==> src/rtl/keypad_pkg.sv <==
// Shared types and constants for the 4x4 hex keypad scanner.
package keypad_pkg;

    // Scanner FSM states.
    typedef enum logic [1:0] {
        StScan,
        StDebounce,
        StPressed
    } scan_state_e;

    // Keymap flattened as 16 nibbles; nibble index = row * 4 + col.
    //   r0: 1 2 3 A   r1: 4 5 6 B   r2: 7 8 9 C   r3: 0 F E D
    localparam logic [63:0] KeyMap = 64'hDEF0_C987_B654_A321;

    // Hex value of the key at (row, col).
    function automatic logic [3:0] key_lookup(input logic [1:0] row, input logic [1:0] col);
        logic [5:0] base;
        base = {row, col, 2'b00};
        return KeyMap[base +: 4];
    endfunction

    // Lowest-index row that reads low; only meaningful when at least one row is low.
    function automatic logic [1:0] first_low_row(input logic [3:0] rows_n);
        logic [1:0] idx;
        if (!rows_n[0]) begin
            idx = 2'd0;
        end else if (!rows_n[1]) begin
            idx = 2'd1;
        end else if (!rows_n[2]) begin
            idx = 2'd2;
        end else begin
            idx = 2'd3;
        end
        return idx;
    endfunction

endpackage

==> src/rtl/sync_2ff.sv <==
// Two-flop synchronizer for asynchronous multi-bit level inputs.
module sync_2ff #(
    parameter int unsigned     Width    = 4,
    parameter logic [Width-1:0] ResetVal = '1
) (
    input  logic             clk,
    input  logic             reset,
    input  logic [Width-1:0] d,
    output logic [Width-1:0] q
);

    logic [Width-1:0] stage1_q;
    logic [Width-1:0] stage2_q;

    // Two back-to-back flops; reset to the idle (pulled-up) level.
    always_ff @(posedge clk) begin
        if (reset) begin
            stage1_q <= ResetVal;
            stage2_q <= ResetVal;
        end else begin
            stage1_q <= d;
            stage2_q <= stage1_q;
        end
    end

    assign q = stage2_q;

endmodule

==> src/rtl/hex_keypad_scanner.sv <==
// 4x4 hex keypad scanner: column scan, debounce, press/release tracking and a
// four-digit accumulator of accepted keys.
module hex_keypad_scanner
    import keypad_pkg::*;
#(
    parameter int unsigned SCAN_DIV       = 100_000,
    parameter int unsigned DEBOUNCE_SCANS = 4
) (
    input  logic        clk,
    input  logic        reset,
    input  logic [3:0]  row_n,
    input  logic        clear,
    output logic [3:0]  col_n,
    output logic [3:0]  key_code,
    output logic        key_valid,
    output logic        key_held,
    output logic [15:0] key_accum
);

    localparam int unsigned TickW = (SCAN_DIV > 1) ? $clog2(SCAN_DIV) : 1;
    localparam int unsigned CntW  = (DEBOUNCE_SCANS > 1) ? $clog2(DEBOUNCE_SCANS + 1) : 1;
    localparam logic [TickW-1:0] TickLast = TickW'(SCAN_DIV - 1);
    // DEBOUNCE_SCANS of 0 behaves like 1.
    localparam logic [CntW-1:0]  DebTarget = (DEBOUNCE_SCANS > 1) ? CntW'(DEBOUNCE_SCANS)
                                                                   : CntW'(1);

    logic [3:0]       row_sync;
    logic [TickW-1:0] tick_cnt_q;
    logic             tick;

    scan_state_e      state_q, state_d;
    logic [1:0]       col_q, col_d;
    logic [1:0]       row_q, row_d;
    logic [CntW-1:0]  deb_cnt_q, deb_cnt_d;
    logic [CntW-1:0]  rel_cnt_q, rel_cnt_d;
    logic [CntW-1:0]  deb_inc, rel_inc;
    logic             row_low;
    logic             accept;
    logic [3:0]       accept_code;

    logic [3:0]       key_code_q;
    logic             key_valid_q;
    logic [15:0]      key_accum_q;

    sync_2ff #(
        .Width    (4),
        .ResetVal (4'b1111)
    ) u_row_sync (
        .clk   (clk),
        .reset (reset),
        .d     (row_n),
        .q     (row_sync)
    );

    assign tick = (tick_cnt_q == TickLast);

    // Free-running dwell counter; wraps on tick regardless of FSM state.
    always_ff @(posedge clk) begin
        if (reset) begin
            tick_cnt_q <= '0;
        end else if (tick) begin
            tick_cnt_q <= '0;
        end else begin
            tick_cnt_q <= tick_cnt_q + TickW'(1);
        end
    end

    // FSM, column, latched row and debounce/release counters.
    always_ff @(posedge clk) begin
        if (reset) begin
            state_q   <= StScan;
            col_q     <= 2'd0;
            row_q     <= 2'd0;
            deb_cnt_q <= '0;
            rel_cnt_q <= '0;
        end else begin
            state_q   <= state_d;
            col_q     <= col_d;
            row_q     <= row_d;
            deb_cnt_q <= deb_cnt_d;
            rel_cnt_q <= rel_cnt_d;
        end
    end

    // Next-state logic; every transition is gated by tick.
    always_comb begin
        state_d   = state_q;
        col_d     = col_q;
        row_d     = row_q;
        deb_cnt_d = deb_cnt_q;
        rel_cnt_d = rel_cnt_q;
        accept    = 1'b0;
        row_low   = ~row_sync[row_q];
        deb_inc   = deb_cnt_q + CntW'(1);
        rel_inc   = rel_cnt_q + CntW'(1);

        if (tick) begin
            unique case (state_q)
                StScan: begin
                    if (row_sync != 4'b1111) begin
                        // Latch the key; the column stays driven from here on.
                        row_d     = first_low_row(row_sync);
                        deb_cnt_d = CntW'(1);
                        rel_cnt_d = '0;
                        if (DebTarget == CntW'(1)) begin
                            state_d = StPressed;
                            accept  = 1'b1;
                        end else begin
                            state_d = StDebounce;
                        end
                    end else begin
                        col_d = col_q + 2'd1;
                    end
                end
                StDebounce: begin
                    if (row_low) begin
                        deb_cnt_d = deb_inc;
                        if (deb_inc >= DebTarget) begin
                            state_d   = StPressed;
                            rel_cnt_d = '0;
                            accept    = 1'b1;
                        end
                    end else begin
                        // Bounce: drop the candidate and keep scanning.
                        state_d   = StScan;
                        deb_cnt_d = '0;
                        col_d     = col_q + 2'd1;
                    end
                end
                StPressed: begin
                    if (!row_low) begin
                        if (rel_inc >= DebTarget) begin
                            state_d   = StScan;
                            rel_cnt_d = '0;
                            deb_cnt_d = '0;
                            col_d     = col_q + 2'd1;
                        end else begin
                            rel_cnt_d = rel_inc;
                        end
                    end else begin
                        rel_cnt_d = '0;
                    end
                end
                default: begin
                    state_d = StScan;
                end
            endcase
        end

        accept_code = key_lookup(row_d, col_q);
    end

    // Accepted-key outputs; clear takes priority over the accumulator shift.
    always_ff @(posedge clk) begin
        if (reset) begin
            key_code_q  <= 4'h0;
            key_valid_q <= 1'b0;
            key_accum_q <= 16'h0000;
        end else begin
            key_valid_q <= accept;
            if (accept) begin
                key_code_q <= accept_code;
            end
            if (clear) begin
                key_accum_q <= 16'h0000;
            end else if (accept) begin
                key_accum_q <= {key_accum_q[11:0], accept_code};
            end
        end
    end

    // Output drive: one-hot-low column, held flag from the registered state.
    always_comb begin
        col_n     = ~(4'b0001 << col_q);
        key_held  = (state_q == StPressed);
        key_code  = key_code_q;
        key_valid = key_valid_q;
        key_accum = key_accum_q;
    end

endmodule

==> config.mk <==
export PLATFORM = asap7
export DESIGN_NAME = hex_keypad_scanner
export DESIGN_NICKNAME = d
export VERILOG_FILES = /design/src/rtl/keypad_pkg.sv /design/src/rtl/sync_2ff.sv /design/src/rtl/hex_keypad_scanner.sv
export SDC_FILE = /design/constraint.sdc
export NUM_CORES = 1
export LEC_CHECK = 0
export BUFFER_PORTS_ARGS = -buffer_cell BUFx2_ASAP7_75t_R
export CORE_MARGIN = 1
export CORE_UTILIZATION = 58
export CORNER = TC
export CTS_CLUSTER_DIAMETER = 8
export DETAILED_ROUTE_END_ITERATION = 12
export HOLD_SLACK_MARGIN = 6.0
export PLACE_DENSITY_LB_ADDON = 0.1
export REMOVE_ABC_BUFFERS = 1
export SLEW_MARGIN = 40
export SYNTH_ARGS = -nofsm -noshare
export SYNTH_HDL_FRONTEND = slang
export SYNTH_SLANG_ARGS = --single-unit
==> constraint.sdc <==
# times in ps, capacitances in fF
create_clock -name clk -period 445 [get_ports clk]
set_input_delay 89 -clock clk [delete_from_list [all_inputs] [get_ports clk]]
set_output_delay 89 -clock clk [all_outputs]
set_load 0.5 [all_outputs]
==> results of run 1 <==
==> metrics by stage <==
stage          std cells  power, mW   util  hold WS, ps
2_1_floorplan        287      0.166      -         45.7
3_3_place_gp         378      0.168  0.661         45.7
3_5_place_dp         378      0.169  0.661         46.0
4_1_cts              394      0.266  0.684         45.4
5_1_grt              394      0.272  0.684         41.0
6_report             394      0.265  0.684         45.1
==> flip-flops by register name, summed over array words and instances (netlist names) <==
register / cells
row_q: 2
key_code: 4
deb_cnt_q: 3
u_row_sync.stage1_q: 4
rel_cnt_q: 2
col_q: 2
key_accum: 16
tick_cnt_q: 17
key_valid: 1
u_row_sync.q: 4
state_q: 2
==> cell type report <==
cell class / instances / area, um2 / share of cell area
clock buffers: 15 / 1.40 / 0.0323
well taps: 58 / 1.69 / 0.0390
clock inverters: 1 / 0.0729 / 0.00168
repair buffers: 33 / 2.42 / 0.0558
multi-input cells: 188 / 19.3 / 0.446
flip-flops and latches: 57 / 16.6 / 0.383
inverters: 42 / 1.84 / 0.0423
==> where the power goes <==
| group | internal [mW] | total [mW] | switching, mW | leakage (nW) |
|---|---|---|---|---|
| Sequential | 0.152 | 0.153 | 0.00150 | 12.5 |
| Clock | 0.0503 | 0.103 | 0.0530 | 1.65 |
| Combinational | 0.00367 | 0.00850 | 0.00480 | 28.8 |
==> logic make-up (layout without fill, tap and decap cells) <==
group,count (synthesis),in the layout,synth area share
compound gates,59,59,0.179
xor+xnor,9,9,0.0372
buf+inv,55,91,0.0726
flops,57,57,0.429
simple gates,120,120,0.283
==> placed cells by master (no fill, tap or decap), types with 3 or more instances in the layout <==
master	n
AND2x2	9
AND3x1	20
AND4x1	7
AO21x1	6
AOI21x1	3
BUFx2	44
DFFHQNx1	57
INVx1	42
NAND2x1	22
NOR2x1	11
OA211x2	21
OA21x2	12
OAI21x1	9
OR2x2	26
OR3x1	11
OR4x1	7
OR5x1	5
XNOR2x2	7
==> worst min-delay path by stage <==
| stage | startpoint | to | slack (ps) | depth (start not counted) |
|---|---|---|---|---|
| floorplan | u_row_sync.stage1_q[0] | u_row_sync.q[0] | 46 | 1 |
| global placement | u_row_sync.stage1_q[1] | u_row_sync.q[1] | 46 | 1 |
| detailed placement | u_row_sync.stage1_q[3] | u_row_sync.q[3] | 46 | 1 |
| CTS | u_row_sync.stage1_q[2] | u_row_sync.q[2] | 45 | 1 |
| global route | row_n[0] | u_row_sync.stage1_q[0] | 41 | 2 |
| finish | u_row_sync.stage1_q[2] | u_row_sync.q[2] | 45 | 1 |
==> routing by layer <==
metal / wire length, um / share of wire / global-route usage / vias to the layer above
M4: 56 / 0.098 / 0.0326 / 22
M1: - / - / - / 1077
M2: 237 / 0.41 / 0.173 / 1326
M7: 0 / 0 / 0 / -
M5: 18 / 0.031 / 0.0332 / 0
M6: 0 / 0 / 0 / 0
M3: 261 / 0.45 / 0.137 / 119
==> critical path: cells and delay by family (launching register included) <==
family / cells / cell delay [ps]
xor gates and xnor gates: 1 / 34
DFF: 1 / 71
and+or+nand+nor: 6 / 289
==> impl_metrics.sql, run 1 <==
INSERT INTO impl_metrics (metric_group, metric, value, unit) VALUES
('yosys', 'most_area_consuming_cells_after_synthesis', 'DFFHQNx1, OA211x2, OR2x2', ''),
('grt', 'first_global_vias', '2426', ''),
('cells_and_area', 'area_delta_synth_final', '11.9', '%'),
('sta', 'final_max_slew_viol_count', '0', ''),
('sta', 'maxClockFrequency', '2450', 'MHz'),
('clocking', 'clockBufferDepth', '2', ''),
('worst_setup_path', 'slowest_stage', 'OR5x1', ''),
('yosys', 'synth.lib_cells_used.distinct', '27', ''),
('grt', 'grt_overflow', '0', ''),
('power_and_ir_drop', 'power_density', '6110', 'mW/mm2'),
('placement', 'final_weighted_congestion_in_routability_driven_placement', '0.514', ''),
('sta', 'timing.max_slew.rel_slack', '0.500', ''),
('worst_setup_path', 'reg2reg_depth', '7', ''),
('route', 'via_count', '2544', ''),
('cells_and_area', 'fill_cells', '336', ''),
('worst_setup_path', 'critical_path.cell_chain', 'OR5x1, OR5x1, OR5x1, OR3x1, OR2x2, XOR2x2, AND2x4', ''),
('sta', 'rsz0062_at_grt', 'no', ''),
('sta', 'setup_violations', '0', ''),
('worst_setup_path', 'crit_top_cell', 'OR5x1', ''),
('sta', 'fin_skew', '6.05', 'ps'),
('route', 'route.antenna.remaining_nets', '0', ''),
('cells_and_area', 'final_instance_area', '43.4', 'um2'),
('die', 'die_outline_height', '10.2', 'um'),
('clocking', 'clk-insertion-delay-late', '61', 'ps'),
('worst_setup_path', 'critical_path.startpoint_type', 'flip-flop', ''),
('clocking', 'hold_buffers_post_cts', '0', ''),
('worst_setup_path', 'worst_setup_path_end_kind', 'flip-flop', ''),
('power_and_ir_drop', 'peakVddDrop', '1.20', 'mV'),
('worst_setup_path', 'setup.worst_path.end', 'tick_cnt_q[16]', ''),
('die', 'floorplan.die_area', '104', 'um2'),
('route', 'drt_pre_antenna_iters', '4', ''),
('yosys', 'yosys_most_used_dff', 'DFFHQNx1', ''),
('yosys', 'postSynthRegisterBits', '57', ''),
('sta', 'total_negative_slack', '0', 'ps'),
('worst_setup_path', 'crit_path_max_incr_delay', '72', 'ps'),
('clocking', 'clock_sink_count', '57', ''),
('run_status', 'run_status', 'completed', ''),
('worst_setup_path', 'cp.required', '493', 'ps'),
('sta', 'timing.final.hold_violations', '0', ''),
('yosys', 'mapped_cell_area', '38.8', 'um2'),
('yosys', 'synth_sequential_area_ratio', '0.429', ''),
('worst_setup_path', 'critical_path_arrival', '455', 'ps'),
('clocking', 'cts_root_buffer', 'BUFx2', ''),
('cells_and_area', 'diodes', '0', ''),
('clocking', 'post_cts.repair.setup_buffers', '0', ''),
('route', 'wl', '574', 'um'),
('yosys', 'syn_avg_cell_area', '0.129', 'um2'),
('yosys', 'post-synth-top-count-cell', 'DFFHQNx1', ''),
('yosys', 'async_reset_ff_frac', '0', ''),
('clocking', 'cts-htree-levels', '3', ''),
('clocking', 'cts_tree', 'done', ''),
('clocking', 'cts_made_buffers', '9', ''),
('hold_path', 'min_path_type', 'flip-flop to flip-flop', ''),
('grt', 'grt_start_max_net_pins', '23', ''),
('worst_setup_path', 'timing.rr.end', 'tick_cnt_q[16]', ''),
('clocking', 'post_cts.resized_instances', '0', ''),
('power_and_ir_drop', 'static-leakage-power', '42.9', 'nW'),
('placement', 'cell_area_after_placement', '41.9', 'um2'),
('worst_setup_path', 'worstPathMaxFanout', '7', ''),
('placement', 'pre_cts_slack', '40.4', 'ps'),
('worst_setup_path', 'source_of_the_worst_register_to_register_timing_path', 'tick_cnt_q[0]', ''),
('yosys', 'synth.yosys.warnings', '1', ''),
('yosys', 'synth.largest_area_cell', 'DFFHQNx1', ''),
('clocking', 'clock_pin_slew_on_the_worst_setup_and_hold_paths', '27', 'ps'),
('worst_setup_path', 'worstSetupStartpoint', 'tick_cnt_q[0]', ''),
('die', 'design.core.area', '63.4', 'um2'),
('cells_and_area', 'drive_above_1_share', '0.384', ''),
('route', 'route.detailed.drc', '0', ''),
('die', 'boundaryPins', '33', ''),
('grt', 'grt_first_pass_wirelength', '1.01', 'mm'),
('die', 'core.rowCount', '29', '');
Power figures use the tool's default switching activity.
==> inputs of run 2 (changes only) <==
--- a/config.mk
+++ b/config.mk
@@ -5,12 +5,12 @@
 export SDC_FILE = /design/constraint.sdc
 export NUM_CORES = 1
 export LEC_CHECK = 0
-export BUFFER_PORTS_ARGS = -buffer_cell BUFx2_ASAP7_75t_R
 export CORE_MARGIN = 1
-export CORE_UTILIZATION = 58
+export CORE_UTILIZATION = 60
 export CORNER = TC
 export CTS_CLUSTER_DIAMETER = 8
 export DETAILED_ROUTE_END_ITERATION = 12
+export DONT_BUFFER_PORTS = 1
 export HOLD_SLACK_MARGIN = 6.0
 export PLACE_DENSITY_LB_ADDON = 0.1
 export REMOVE_ABC_BUFFERS = 1
==> run 2 against run 1 <==
Fmax decreased by 0.22%. Combinational power decreased by 18%. Clock skew increased by 0.26 ps. Critical path type unchanged. Sequential power about the same. Via count decreased by 3.8%. Non-clock buffer count decreased by 32. Critical path depth unchanged. Sequential cell count unchanged. Global-route usage decreased by 0.18 points. Clock power increased by 44%. Wire length increased by 2.3%.
==> impl_metrics.sql, run 2 (synthesized netlist as in run 1, its figures left out) <==
INSERT INTO impl_metrics (metric_group, metric, value, unit) VALUES
('cells_and_area', 'area_delta_synth_final', '7.74', '%'),
('die', 'initial_utilization', '0.620', ''),
('cells_and_area', 'most-common-layout-cells', 'DFFHQNx1, INVx1, OR2x2, NAND2x1, OA211x2', ''),
('route', 'wl_m3', '278', 'um'),
('placement', 'cell_area_after_placement', '39.6', 'um2'),
('cells_and_area', 'final-instance-count-excl-fill', '362', ''),
('sta', 'setup_violations', '0', ''),
('worst_setup_path', 'cp.required', '496', 'ps'),
('sta', 'rsz0062_at_grt', 'no', ''),
('hold_path', 'min_from', 'reset', ''),
('power_and_ir_drop', 'static-leakage-power', '40.3', 'nW'),
('worst_setup_path', 'timing.rr.end', 'tick_cnt_q[16]', ''),
('power_and_ir_drop', 'peakVddDrop', '2.44', 'mV'),
('cells_and_area', 'final_util', '0.668', ''),
('sta', 'timing.final.hold_violations', '0', ''),
('clocking', 'hold_buffers_post_cts', '0', ''),
('worst_setup_path', 'reg2reg_depth', '7', ''),
('placement', 'final_weighted_congestion_in_routability_driven_placement', '0.510', ''),
('sta', 'final_max_slew_viol_count', '0', ''),
('hold_path', 'hold_path_end', 'deb_cnt_q[2]', ''),
('die', 'core.rowCount', '29', ''),
('cells_and_area', 'final_net_count', '306', ''),
('grt', 'grt_first_pass_wirelength', '954', 'um'),
('clocking', 'clock_pin_slew_on_the_worst_setup_and_hold_paths', '31', 'ps'),
('clocking', 'cts_tree', 'done', ''),
('route', 'routedWlPerCell', '1.62', 'um'),
('placement', 'hpwlAfterDp', '416', 'um'),
('sta', 'worst_slew_pin_slew', '161', 'ps'),
('worst_setup_path', 'critical_path.startpoint_type', 'flip-flop', ''),
('cells_and_area', 'diodes', '0', ''),
('placement', 'number_of_i_o_port_buffers', '0', ''),
('clocking', 'clockBufferDepth', '2', ''),
('sta', 'final_cycle_utilization_of_the_critical_path', '0.917', ''),
('worst_setup_path', 'worstPathMaxFanout', '7', ''),
('placement', 'pre_cts_slack', '40.5', 'ps'),
('die', 'die-width', '10.0', 'um'),
('sta', 'timing.max_slew.rel_slack', '0.497', ''),
('die', 'die_outline_height', '10.0', 'um'),
('power_and_ir_drop', 'power_density', '7380', 'mW/mm2'),
('sta', 'total_negative_slack', '0', 'ps'),
('worst_setup_path', 'source_of_the_worst_register_to_register_timing_path', 'tick_cnt_q[0]', ''),
('run_status', 'run_status', 'completed', ''),
('cells_and_area', 'final_instance_area', '41.8', 'um2'),
('hold_path', 'min_path_type', 'input port to flip-flop', ''),
('worst_setup_path', 'worst-setup-path-type', 'flip-flop to flip-flop', ''),
('hold_path', 'hold_path_depth', '1', ''),
('route', 'route.antenna.remaining_nets', '0', ''),
('route', 'drt_pre_antenna_iters', '3', ''),
('route', 'm4RoutedLength', '56', 'um'),
('route', 'wl', '587', 'um'),
('grt', 'grt_start_max_net_pins', '23', ''),
('sta', 'fin_skew', '6.31', 'ps'),
('sta', 'layout_setup_ws', '36.7', 'ps'),
('route', 'via_count', '2448', ''),
('grt', 'first_global_vias', '2254', ''),
('die', 'design.core.area', '62.6', 'um2'),
('cells_and_area', 'leading_cell_type_in_the_layout_fill_and_taps_excluded', 'DFFHQNx1', ''),
('placement', 'dpl.cell_count', '346', ''),
('route', 'drt-m2-wl', '233', 'um'),
('clocking', 'cts_made_buffers', '9', ''),
('clocking', 'post_cts.resized_instances', '0', ''),
('clocking', 'clk-insertion-delay-late', '62', 'ps'),
('sta', 'maxClockFrequency', '2450', 'MHz'),
('worst_setup_path', 'ff2ff_setup_slack', '37', 'ps'),
('clocking', 'clock_sink_count', '57', ''),
('sta', 'timing.final.crit_period', '408', 'ps'),
('worst_setup_path', 'critical_path_arrival', '459', 'ps'),
('route', 'post_drt_via_cell_ratio', '6.76', ''),
('cells_and_area', 'largest_register_ff_count', '17', ''),
('clocking', 'post_cts.repair.setup_buffers', '0', ''),
('die', 'boundaryPins', '33', ''),
('clocking', 'cts_root_buffer', 'BUFx2', ''),
('die', 'floorplan.die_area', '101', 'um2'),
('grt', 'groute.usage.overall', '0.0742', ''),
('grt', 'grt_overflow', '0', ''),
('cells_and_area', 'drive_above_1_share', '0.319', ''),
('route', 'route.detailed.drc', '0', ''),
('clocking', 'cts-htree-levels', '3', ''),
('route', 'initialDrtViolationCount', '40', ''),
('cells_and_area', 'top_register', 'tick_cnt_q', ''),
('flow_run', 'maxCapViolCount', '0', ''),
('route', 'top_layer', 'M5', ''),
('worst_setup_path', 'worst_setup_path_end_kind', 'flip-flop', '');
## run 2: how the worst max path moves through the flow
stage | from | endpoint
floorplan | tick_cnt_q[0] | key_code[1]
global placement | tick_cnt_q[0] | tick_cnt_q[16]
detailed placement | tick_cnt_q[0] | tick_cnt_q[16]
CTS | tick_cnt_q[0] | tick_cnt_q[16]
global route | tick_cnt_q[0] | tick_cnt_q[16]
finish | tick_cnt_q[0] | tick_cnt_q[16]
## run 2: report_power, final
part           internal [mW]  total, mW  switching [mW]
logic                0.00300    0.00700         0.00398
clock network         0.0867      0.148          0.0613
registers              0.152      0.153         0.00151
## run 2: layout make-up
| class | count | area [um2] |
|---|---|---|
| well taps | 58 | 1.69 |
| repair buffers | 1 | 0.0875 |
| clock buffers | 13 | 1.94 |
| multi-input cells | 188 | 19.3 |
| flip-flops and latches | 57 | 16.6 |
| inverters | 42 | 1.84 |
| fillers | 341 | 20.8 |
| clock inverters | 3 | 0.262 |
## run 2: stage by stage
stage | total power, mW | hold WS (ps)
after global routing | 0.314 | 9.42
after global placement | 0.167 | 45.7
final | 0.308 | 14.8
after floorplan | 0.166 | 45.7
after CTS | 0.309 | 12.3
after detailed placement | 0.167 | 46.1
## run 2: critical path, cell delays in order (launching register included)
cell      delay (ps)
DFFHQNx1          72
OR5x1             73
OR5x1             68
OR5x1             63
OR3x1             40
OR2x2             29
XOR2x2            34
AND2x4            18
## run 2: metal layers
layer	track usage	vias up
M7	0	-
M6	0	0
M5	0.0315	0
M4	0.0339	23
M3	0.145	110
M2	0.153	1302
M1	-	1013
